`config.mk`:
```
export PLATFORM = ihp-sg13g2
export DESIGN_NAME = mem_arbiter
export DESIGN_NICKNAME = d
export VERILOG_FILES = /design/src/rtl/cpu_types_pkg.sv /design/src/rtl/mem_arbiter.sv
export SDC_FILE = /design/constraint.sdc
export NUM_CORES = 1
export LEC_CHECK = 0
export ABC_AREA = 1
export BUFFER_PORTS_ARGS = -buffer_cell sg13g2_buf_4
export CELL_PAD_IN_SITES_DETAIL_PLACEMENT = 1
export CELL_PAD_IN_SITES_GLOBAL_PLACEMENT = 1
export CORE_MARGIN = 30
export CORE_UTILIZATION = 17
export CTS_CLUSTER_SIZE = 5
export DETAILED_ROUTE_END_ITERATION = 12
export HOLD_SLACK_MARGIN = 0.06
export MAX_ROUTING_LAYER = Metal4
export PLACE_DENSITY = 0.92
export SYNTH_ARGS = -nofsm -noshare
export SYNTH_HDL_FRONTEND = slang
export SYNTH_SLANG_ARGS = --single-unit
```
`constraint.sdc`:
```
create_clock -name CLK -period 1 [get_ports CLK]
set_clock_uncertainty 0.05 [all_clocks]
set_input_delay 0.15 -clock CLK [delete_from_list [all_inputs] [get_ports CLK]]
set_output_delay 0.15 -clock CLK [all_outputs]
set_load 0.1 [all_outputs]
```
`src/rtl/cpu_types_pkg.sv`:
```
// rtl/cpu_types_pkg.sv - shared CPU/memory types for the cache-to-RAM path
package cpu_types_pkg;

  typedef logic [31:0] word_t;

  typedef enum logic [1:0] {
    FREE   = 2'b00,
    BUSY   = 2'b01,
    ACCESS = 2'b10,
    ERROR  = 2'b11
  } ramstate_t;

  typedef enum logic [1:0] {
    IDLE    = 2'b00,
    SERVE_D = 2'b01,
    SERVE_I = 2'b10
  } arb_state_t;

endpackage

```
`src/rtl/mem_arbiter.sv`:
```
// rtl/mem_arbiter.sv - icache/dcache arbiter onto a single-port RAM
// Data wins ties; a saturating starvation count forces a pending fetch through.
module mem_arbiter
  import cpu_types_pkg::*;
#(
  parameter int STARVE_MAX = 4,
  parameter int ADDR_W     = 32
) (
  input  logic              CLK,
  input  logic              nRST,
  input  logic              iREN,
  input  logic [ADDR_W-1:0] iaddr,
  output logic              iwait,
  output logic [ADDR_W-1:0] iload,
  input  logic              dREN,
  input  logic              dWEN,
  input  logic [ADDR_W-1:0] daddr,
  input  logic [ADDR_W-1:0] dstore,
  output logic              dwait,
  output logic [ADDR_W-1:0] dload,
  output logic              ramREN,
  output logic              ramWEN,
  output logic [ADDR_W-1:0] ramaddr,
  output logic [ADDR_W-1:0] ramstore,
  input  logic [ADDR_W-1:0] ramload,
  input  logic [1:0]        ramstate
);

  localparam int CNT_W = $clog2(STARVE_MAX + 1);
  localparam logic [CNT_W-1:0] STARVE_LIM = CNT_W'(STARVE_MAX);

  arb_state_t       state_q, state_d;
  logic [CNT_W-1:0] starve_q, starve_d;
  logic             d_req;
  logic             access;

  assign d_req  = dREN | dWEN;
  assign access = (ramstate == ACCESS);

  always_comb begin
    state_d  = state_q;
    iwait    = 1'b1;
    dwait    = 1'b1;
    iload    = '0;
    dload    = '0;
    ramREN   = 1'b0;
    ramWEN   = 1'b0;
    ramaddr  = '0;
    ramstore = '0;
    case (state_q)
      IDLE: begin
        if (iREN && (!d_req || starve_q == STARVE_LIM)) state_d = SERVE_I;
        else if (d_req)                                  state_d = SERVE_D;
      end
      SERVE_D: begin
        ramaddr = daddr;
        // A request withdrawn mid-service releases the RAM without completing.
        if (!d_req) begin
          state_d = IDLE;
        end else begin
          if (dWEN) begin
            ramWEN   = 1'b1;
            ramstore = dstore;
          end else begin
            ramREN = 1'b1;
          end
          if (access) begin
            dwait   = 1'b0;
            dload   = dWEN ? '0 : ramload;
            state_d = IDLE;
          end
        end
      end
      SERVE_I: begin
        ramaddr = iaddr;
        if (!iREN) begin
          state_d = IDLE;
        end else begin
          ramREN = 1'b1;
          if (access) begin
            iwait   = 1'b0;
            iload   = ramload;
            state_d = IDLE;
          end
        end
      end
      default: state_d = IDLE;
    endcase
  end

  always_comb begin
    starve_d = starve_q;
    if (!iREN)
      starve_d = '0;
    else if (state_q == SERVE_I && access)
      starve_d = '0;
    else if (state_q == SERVE_D && d_req && access && starve_q != STARVE_LIM)
      starve_d = starve_q + 1'b1;
  end

  always_ff @(posedge CLK or negedge nRST) begin
    if (!nRST) begin
      state_q  <= IDLE;
      starve_q <= '0;
    end else begin
      state_q  <= state_d;
      starve_q <= starve_d;
    end
  end

endmodule

```
; Word level (Yosys, flattened, before mapping)
; Index checks and enable logic that the tools add are counted.
[classes]
bitwise_logic = 1
add_sub_neg = 1
reduce_logical = 8
n_mux = 32
eq_ne = 7
[op_table]
columns = cell, count
row1 = 32-bit two-way mux, 10
row2 = 32-bit case mux with 2 select lines, 1
row3 = 1-bit two-way mux, 11
row4 = 2-bit two-way mux, 5
row5 = 3-bit two-way mux, 3
row6 = 3-bit inequality test (second input constant), 2
row7 = 2-bit case mux with 3 select lines, 1
row8 = 1-bit logical AND, 5
row9 = 2-bit equality test (second input constant), 2
row10 = 3-bit by 1-bit adder with 3-bit output (second input constant), 1
row11 = 3-bit equality test (second input constant), 1
row12 = 3-bit by 1-bit inequality test with 1-bit output (second input constant), 1
row13 = 2-bit by 1-bit equality test with 1-bit output (second input constant), 1
row14 = 2-bit logical NOT, 1
row15 = 1-bit case mux with 2 select lines, 1
row16 = 1-bit logical NOT, 1
row17 = 1-bit logical OR, 1
row18 = 1-bit OR, 1
[totals]
ff_bits = 5
out_inout_bits = 132
in_bits = 135
wordCells = 51

; Longest topological paths before layout
; Gate-level depths: netlist of run 1.
[depth]
word_depth = 7
depth_mapped = 7
mapped_depth_nobuf = 7

; Worst setup path after synthesis of run 1
; Ideal clock, no wire load.
[synth_timing]
path_type = register to output
start = reg state_q[1]
end = out ramstore[10]
required_ns = 0.800
path_stages_with_launch = 7
arrival_ns = 1.945
path_slack_ns = -1.145
n_path_buf = 1
cell_sequence = dfrbpq_1 -> inv_1 -> nand2_2 -> nor2_1 -> inv_1 -> buf_2 -> nor2b_1
[synth_via]
elab_chain_cells = 2
[synth_lines]
columns = element, line_no
row1 = "start, declared", mem_arbiter.sv:32  ; arb_state_t state_q, state_d;
row2 = "start signal, assigned", mem_arbiter.sv:106  ; state_q <= state_d;
row3 = 2-bit by 1-bit equality test with 1-bit output, mem_arbiter.sv:50  ; case (state_q)
row4 = 32-bit two-way mux, mem_arbiter.sv:50
row5 = "end, declared", mem_arbiter.sv:24  ; output logic [ADDR_W-1:0] ramstore,
; No other way between the ends.

; Final worst setup path of run 1
[layout_timing]
start = reg state_q[1]
end = out dload[30]
[layout_via]
elab_chain_cells = 2
[layout_lines]
columns = element, line_no
row1 = 2-bit by 1-bit equality test with 1-bit output, mem_arbiter.sv:50
row2 = 32-bit two-way mux, mem_arbiter.sv:50
row3 = "end, declared", mem_arbiter.sv:20  ; output logic [ADDR_W-1:0] dload,
; No other way between the ends.

==> results by group, run 1 <==
Floorplan
  – Boundary Pins: 267
  – Die width: 180 um
  – Area of the core: 13,900 um^2
  – Well Taps: 0
  – Core Rows: 31
  – Die height: 180 um
  – Initial Util: 17.5%
  – Die area: 32,300 um^2

Detailed routing
  – Vias: 2,989
  – Initial DRC Count: 169
  – Pre-antenna DRT Iters: 6
  – WL Metal4: 380 um
  – Routed Antenna Nets: 0
  – Residual DRC: 0
  – Via density: 4.90
  – Metal2 wire length: 15,000 um
  – Avg WL per Cell: 39.1 um
  – DR WL Metal3: 8500 um
  – Total wire length: 23,900 um

Layout
  – Fin cells: 610
  – Area Overhead vs Synth: 268%
  – Most common cell after layout, fill and taps aside: buf_8
  – Most frequent cells in the layout: buf_8, buf_4, inv_1
  – Diodes inserted: 0
  – Layout Nets: 746
  – Share of cells above drive strength 1: 71.6%

Clocking
  – Hold buffer count at CTS: 0
  – H-tree Lvls: 1
  – CTS buffer count: 3
  – Worst-path clk slew: 0.03 ns
  – Latest clock arrival within the worst-skew pair: 0.16 ns
  – CTS root buffer: buf_4
  – CTS Sinks: 5
  – CTS tree: built
  – Max Root-Sink Buffers: 2

Synthesis
  – Area contributors post-synth: nor2_1, inv_1, nand2_1
  – Top cell type's share of synthesized area: 18.8%
  – Seq/Total Area, Yosys: 10.1%
  – YS warnings: 1
  – Post-Syn Nets: 428
  – Synth Cell Area: 2440 um^2
  – Netlist cell types: 17
  – Syn_area_per_cell: 8.32 um^2
  – Cells after synthesis: 293
  – Synthesis-stage register bit count: 5
  – Cell taking the most area after synthesis: nor2_1

Power and ir drop
  – Sequential power share: 7.3%
  – Leakage: 394 nW
  – Psw: 2.30 mW
  – Clock share of power: 4.0%
  – Sw frac: 54.5%
  – Comb pwr share: 88.6%
  – Max VDD drop: 8460 uV
  – Pwr Total: 4.22 mW
  – PD cells: 470 nW/um^2
  – Internal power: 1.92 mW

Setup path
  – Setup CP Type: reg -> out
  – Reg2reg setup slack: -0.04 ns
  – Worst EP arrival: 1.11 ns
  – Reg2Reg Launch Point: state_q[1]
  – Worst Setup SP: state_q[1]
  – Critical Path Fanout Max: 8
  – Req. time, crit path: 0.80 ns
  – Worst setup SP type: flip-flop
  – Crit end category: output port

Placed design
  – Gpl congestion: 0.794
  – Dpl ws: -0.162 ns
  – Hpwl dp: 19,100 um
  – Port buffer count: 266
  – Placed cells: 586

Timing
  – Slew @ Worst Pin: 0.172 ns
  – Post-route setup TNS: -31.33 ns
  – Max-fanout violation count: 0
  – Unrepaired setup endpoints after global routing: yes
  – Setup-failing EPs final: 135
  – Worst slew margin: 93.1%
  – Final-report hold violation count: 0
  – FMAX: 761 MHz
  – Final min period: 1.31 ns
  – Final worst-path cycle share: 131%
  – Final worst setup slack: -0.314 ns
  – Slew Limit Fails: 0

Global route
  – First-pass GRT wire length: 31,700 um
  – Pin count of the biggest net entering global routing: 9
  – Vias in the first global route: 3,155
  – GR Overflow Total: 0
  – Gr usage total: 13.2%
  – Antenna violations before repair: 0

Run
  – Max-cap violations: 0

Worst hold path
  – Class of the tightest hold or removal check: in -> async

Run status
  – Status: finished with violations
  – Violated checks: negative setup slack
## cells by family (layout without fill, tap and decap cells)
| kind of cell | count (synthesis) | after routing | share of synthesized area (%) |
|---|---|---|---|
| xor+xnor | 1 | 1 | 0.596 |
| buf+inv | 89 | 406 | 22.5 |
| compound gates | 39 | 39 | 14.7 |
| flops | 5 | 5 | 10.1 |
| simple gates | 159 | 159 | 52.2 |
## path summary, 6_finish.rpt
| check | end | cells after the start |
|---|---|---|
| max | dload[30] | 8 |
| min | starve_q[1] | 1 |
| max reg2reg | starve_q[0] | 10 |
| min reg2reg | starve_q[1] | 2 |
| max in group asynchronous | state_q[0] | 1 |
| min in group CLK | state_q[1] | 4 |
## registers in the layout, summed over array words and instances, names as in the netlist
register / count
starve_q: 3
state_q: 2
## metrics by stage
stage	utilization [%]	hold slack, ns	area, um^2
final	64.3	0.140	8970
after global routing	64.3	0.139	8970
after CTS	63.1	0.138	8800
after detailed placement	50.4	0.271	7030
after global placement	50.4	0.251	7030
after floorplan	-	0.197	2900
## power by group through the flow
stage               combinational (mW)  sequential, mW  clock [mW]
finish                            3.74           0.310       0.170
global route                      3.86           0.311       0.184
CTS                               3.65           0.309       0.168
detailed placement                3.03           0.307           0
global placement                  2.96           0.305           0
floorplan                         1.95           0.305           0
## Yosys cell counts (all sizes together)
| master | instances |
|---|---|
| nor2b | 33 |
| a21oi | 3 |
| xor2 | 1 |
| buf | 16 |
| nor2 | 74 |
| nand2 | 46 |
| nand3 | 3 |
| nor3 | 1 |
| inv | 73 |
| dfrbpq | 5 |
| a21o | 1 |
| nand2b | 2 |
| o21ai | 35 |
## what timing repair did
action / in CTS / in global routing
setup endpoints to repair: 135 / 135
cloned: 0 / 0
pin swaps: 20 / 14
gates resized for setup: 185 / 18
setup buffers: 22 / 5
## critical path, cell delays in order (launching register included)
cell and delay [ns]:
dfrbpq_2 0.19, inv_2 0.03, nand2_2 0.06, nor2_2 0.07, nand3_1 0.15, buf_8 0.14, buf_2 0.10, nor2_2 0.08
buf_8 0.12
## routing by layer
metal	vias to the layer above	global-route usage, %	share of wire [%]
Metal1	1483	-	-
Metal2	1453	27.9	63
Metal3	53	11.8	36
Metal4	0	0.267	1.6
Metal5	-	-	0
## area by class of cell
| type | instances | area (um^2) |
|---|---|---|
| Clock inverter | 1 | 5.44 |
| Inverter | 73 | 406 |
| Fill cell | 923 | 4980 |
| Clock buffer | 3 | 43.5 |
| Sequential cell | 5 | 249 |
| Timing Repair Buffer | 329 | 6220 |
| Multi-Input combinational cell | 199 | 2040 |
Note: power is estimated with default switching activity, not from simulation.
==> run 2: changes to the inputs <==
- ABC_AREA: 1 -> not set
- PLACE_DENSITY: 0.92 -> 0.89
- TNS_END_PERCENT: not set -> 30
==> results by group, run 2 <==
Setup path
  – Crit path max-delay family: simple AND/OR/NAND/NOR gates
  – Slowest CP cell: and3_2
  – Req. time, crit path: 0.80 ns
  – Worst Setup SP: state_q[1]
  – Worst EP arrival: 1.08 ns
  – Largest stage delay, worst path: 0.22 ns
  – WP buf/inv: 3
  – Critical Path Fanout Max: 7
  – Setup CP Type: reg -> out
  – Reg2reg setup slack: -0.09 ns
  – Worst setup SP type: flip-flop
  – Crit end category: output port
  – Reg2Reg Launch Point: state_q[0]
  – Crit path cell chain: buf_1 > and3_2 > buf_2 > and2_1 > buf_8

Global route
  – Metal4 Track Usage GR: 0.0283%
  – Top Usage Layer GRT: Metal2
  – Metal3 Resource Use GR: 13.8%
  – First-pass GRT wire length: 27,800 um
  – Pin count of the biggest net entering global routing: 9
  – Antenna violations before repair: 0
  – Gr usage total: 11.6%
  – GR Overflow Total: 0
  – Vias in the first global route: 2,818
  – GR Layer Usage Metal2: 20.4%

Detailed routing
  – Initial DRC Count: 149
  – Residual DRC: 0
  – Pre-antenna DRT Iters: 4
  – Avg WL per Cell: 41.2 um
  – Via density: 4.88
  – Vias: 2,573
  – Routed Antenna Nets: 0
  – Total wire length: 21,700 um

Synthesis
  – Seq/Total Area, Yosys: 10.2%
  – Synth top cells by count: and2_1, inv_1, a22oi_1, buf_8, nand2b_1
  – Prevailing post-synth register cell: dfrbpq_1
  – Most common cell in the netlist: and2_1
  – Cells after synthesis: 227
  – Top cell type's share of synthesized area: 36.8%
  – YS warnings: 1
  – Cell taking the most area after synthesis: and2_1
  – Area contributors post-synth: and2_1, a22oi_1, dfrbpq_1
  – Synthesis-stage register bit count: 5
  – Synth Cell Area: 2390 um^2
  – Post-Syn Nets: 362
  – Netlist cell types: 22
  – Syn_area_per_cell: 10.5 um^2

Timing
  – Slew @ Worst Pin: 0.196 ns
  – Final-report hold violation count: 0
  – Final worst setup slack: -0.283 ns
  – Slew Limit Fails: 0
  – Worst slew margin: 92.2%
  – Final min period: 1.28 ns
  – FMAX: 779 MHz
  – Final worst-path cycle share: 128%
  – Unrepaired setup endpoints after global routing: yes
  – Max-fanout violation count: 0
  – Hold WS: 0.130 ns
  – Setup-failing EPs final: 135

Layout
  – Share of cells above drive strength 1: 69.3%
  – # fillers: 879
  – Max FFs per register: 3
  – Top Registers: starve_q x3, state_q x2
  – Reg with most FFs: starve_q
  – Post-route core utilization: 59.7%
  – Area Overhead vs Synth: 245%
  – Most frequent cells in the layout: buf_4, buf_8, and2_2
  – Diodes inserted: 0
  – Most common cell after layout, fill and taps aside: buf_4
  – Layout Nets: 663
  – Finished Cell Area: 8260 um^2

Floorplan
  – Die area: 31,900 um^2
  – Boundary Pins: 267
  – Die width: 179 um
  – Well Taps: 0
  – Area of the core: 13,800 um^2
  – Die height: 179 um
  – Core Rows: 31
  – Initial Util: 17.3%

Clocking
  – Worst-path clk slew: 0.03 ns
  – CTS Sinks: 5
  – Latest clock arrival within the worst-skew pair: 0.16 ns
  – CTS buffer count: 3
  – H-tree Lvls: 1
  – CTS tree: built
  – Max Root-Sink Buffers: 2
  – CTS root buffer: buf_4

Placed design
  – Gpl congestion: 0.798
  – Port buffer count: 266
  – Hpwl dp: 18,100 um
  – Placed cell areas: 6520 um^2

Power and ir drop
  – Sequential power share: 11.5%
  – Clock share of power: 6.9%
  – Max VDD drop: 8070 uV
  – PD cells: 303 nW/um^2
  – Internal power: 1.29 mW
  – Psw: 1.21 mW
  – Sw frac: 48.3%
  – Comb pwr share: 81.6%
  – Leakage: 451 nW

Worst hold path
  – Class of the tightest hold or removal check: in -> async

Run status
  – Status: finished with violations
  – Violated checks: negative setup slack

Run
  – Max-cap violations: 0
[run 2: worst paths after layout]
| kind | to | depth (start not counted) |
|---|---|---|
| setup reg to reg | starve_q[2] | 7 |
| setup / recovery | iload[19] | 5 |
| hold reg to reg | state_q[1] | 2 |
| min in group CLK | state_q[1] | 5 |
| hold / removal | state_q[0] | 1 |
| max in group asynchronous | starve_q[0] | 1 |
[run 2: metrics by stage]
step,power (mW),instances,setup TNS (ns),worst slack (ns)
floorplan,1.30,227,-20.02,-0.510
global placement,1.95,514,-15.29,-0.213
detailed placement,1.99,514,-17.88,-0.223
CTS,2.45,523,-28.18,-0.254
global route,2.58,527,-36.42,-0.328
finish,2.51,527,-28.88,-0.283
[run 2: worst register-to-register path, delay by kind of cell, from the launching register on]
family                 cells  stage delay, ns
and+or+nand+nor            2            0.21
buffers and inverters      4            0.30
DFF                        1            0.21
muxes                      1            0.18
[run 2: per-layer routing]
layer	vias to the layer above	routed length (um)
Metal1	1325	-
Metal2	1214	11500
Metal3	34	10000
Metal4	0	205
Metal5	-	0
[run 2: area by class of cell]
class	instances	area, um^2	area share, %
Timing Repair Buffer	316	6020	72.8
Sequential cell	5	249	3.01
Clock buffer	3	43.5	0.527
Clock inverter	1	5.44	0.0659
Multi-Input combinational cell	167	1760	21.3
Inverter	35	192	2.33
[run 2: logic make-up after synthesis]
group	share of synthesized area, %
AO/OA/AOI/OAI	18.4
buffers and inverters	21.8
AND/OR/NAND/NOR	47.3
flip-flops	10.2
multiplexers	2.28
[run 2: repair_timing]
item | CTS | global route
setup buffers | 5 | 4
hold buffers | 0 | 0
setup endpoints to repair | 133 | 135
pin swaps | 37 | 16
gates resized for setup | 155 | 34
hold endpoints to repair | 0 | 0
[run 2: power groups by stage]
stage	sequential (mW)	clock (mW)	combinational, mW
5_1_grt	0.290	0.183	2.11
6_report	0.289	0.172	2.05
3_3_place_gp	0.290	0	1.66
4_1_cts	0.289	0.172	1.99
3_5_place_dp	0.291	0	1.70
2_1_floorplan	0.289	0	1.01
==> run 3: changes to the inputs <==
- TNS_END_PERCENT: 30 -> not set
==> results by group, run 3 (synthesis gave the netlist of run 2 again) <==
Power and ir drop
  – PD cells: 308 nW/um^2
  – Leakage: 404 nW
  – Max VDD drop: 4920 uV

Timing
  – Final worst setup slack: -0.277 ns
  – Final-report hold violation count: 0
  – Final min period: 1.28 ns
  – Setup-failing EPs final: 133
  – Hold WS: 0.139 ns
  – Slew Limit Fails: 0
  – Slew @ Worst Pin: 0.205 ns
  – Final worst-path cycle share: 128%
  – Max-fanout violation count: 0
  – FMAX: 783 MHz
  – Unrepaired setup endpoints after global routing: yes
  – Worst slew margin: 91.8%

Run status
  – Violated checks: negative setup slack
  – Status: finished with violations

Setup path
  – Worst EP arrival: 1.08 ns
  – Worst setup SP type: flip-flop
  – Setup CP Type: reg -> out
  – Most used cell, CP: buf_8
  – Critical Path Fanout Max: 8
  – Crit path cell chain: nor2b_1 > and3_2 > buf_2 > buf_8 > and2_2 > buf_8
  – Crit end category: output port
  – Reg2Reg Launch Point: state_q[0]
  – Req. time, crit path: 0.80 ns
  – Slowest CP cell: dfrbpq_2
  – Largest stage delay, worst path: 0.20 ns
  – Worst Setup SP: state_q[0]

Layout
  – Diodes inserted: 0
  – Most frequent cells in the layout: buf_4, and2_2, buf_8
  – Top Registers: starve_q x3, state_q x2
  – Most common cell after layout, fill and taps aside: buf_4
  – FF+latch area: 249 um^2
  – Max FFs per register: 3
  – Fin cells: 524
  – Finished Cell Area: 9720 um^2
  – Share of cells above drive strength 1: 84.0%
  – Area of the multi-input gates: 1820 um^2
  – Reg with most FFs: starve_q
  – Layout Nets: 660
  – Area Overhead vs Synth: 306%
  – # fillers: 766

Detailed routing
  – Via density: 5.33
  – Avg WL per Cell: 45.9 um
  – Routed Antenna Nets: 0
  – Pre-antenna DRT Iters: 4
  – Total wire length: 24,100 um
  – Vias: 2,794
  – Initial DRC Count: 169
  – Residual DRC: 0

Placed design
  – Placed cell areas: 6780 um^2
  – Hpwl dp: 18,300 um
  – Port buffer count: 266
  – Gpl congestion: 0.807
  – Placed cells: 515

Floorplan
  – Die height: 179 um
  – Die width: 179 um
  – Boundary Pins: 267
  – Area of the core: 13,800 um^2
  – Core Rows: 31
  – Die area: 31,900 um^2
  – Well Taps: 0
  – Initial Util: 17.3%

Global route
  – Gr usage total: 12.8%
  – Vias in the first global route: 2,900
  – First-pass GRT wire length: 30,100 um
  – GR Overflow Total: 0
  – Pin count of the biggest net entering global routing: 9
  – Antenna violations before repair: 0

Worst hold path
  – Class of the tightest hold or removal check: in -> async

Clocking
  – CTS buffer count: 3
  – CTS tree: built
  – Worst-path clk slew: 0.03 ns
  – Max Root-Sink Buffers: 2
  – CTS Sinks: 5
  – CTS root buffer: buf_4
  – Latest clock arrival within the worst-skew pair: 0.16 ns
  – H-tree Lvls: 1

Run
  – Max-cap violations: 0
## run 3: path summary, 6_finish.rpt
check | slack [ns] | to | depth (start not counted)
worst max-delay path | -0.28 | iload[8] | 6
worst min-delay path | 0.14 | starve_q[0] | 1
worst max register to register | -0.12 | starve_q[0] | 6
worst min register to register | 0.38 | starve_q[1] | 3
max in group asynchronous | 0.74 | starve_q[1] | 1
min in group CLK | 0.32 | state_q[1] | 5
## run 3: area by class of cell
cell class | instances | area share [%]
flip-flops and latches | 5 | 2.56
multi-input cells | 167 | 18.7
clock buffers | 3 | 0.448
inverters | 35 | 3.66
clock inverters | 1 | 0.0560
repair buffers | 313 | 74.5
## run 3: critical path, delay by kind of cell, from the launching register on
kind                   cells  cell delay [ns]
DFF                        1             0.20
buffers and inverters      3             0.31
and+or+nand+nor            3             0.40
## run 3: timing repair
item | CTS | global route
setup endpoints to repair | 135 | 135
hold buffers | 0 | 0
setup buffers | 6 | 3
resized for setup | 207 | 27
pin swaps | 39 | 18
hold endpoints to repair | 0 | 0
## run 3: layer usage
metal / track usage, % / vias up / wire length (um)
Metal5: - / - / 0
Metal4: 0.127 / 0 / 351
Metal3: 12.3 / 52 / 9000
Metal2: 26.0 / 1415 / 14700
Metal1: - / 1327 / -
## run 3: power breakdown
part	internal (mW)	total, mW	switching (mW)
logic	1.26	2.53	1.27
clock network	0.112	0.172	0.0597
registers	0.282	0.290	0.00806
## run 3: metrics by stage
step | worst slack [ns] | utilization, % | setup TNS, ns | total power [mW]
floorplan | -0.510 | - | -8.73 | 1.39
finish | -0.277 | 70.2 | -29.36 | 2.99
CTS | -0.243 | 66.7 | -24.66 | 2.83
global placement | -0.180 | 49.0 | -14.56 | 2.01
global route | -0.340 | 70.2 | -36.19 | 3.07
detailed placement | -0.201 | 49.0 | -15.71 | 2.04
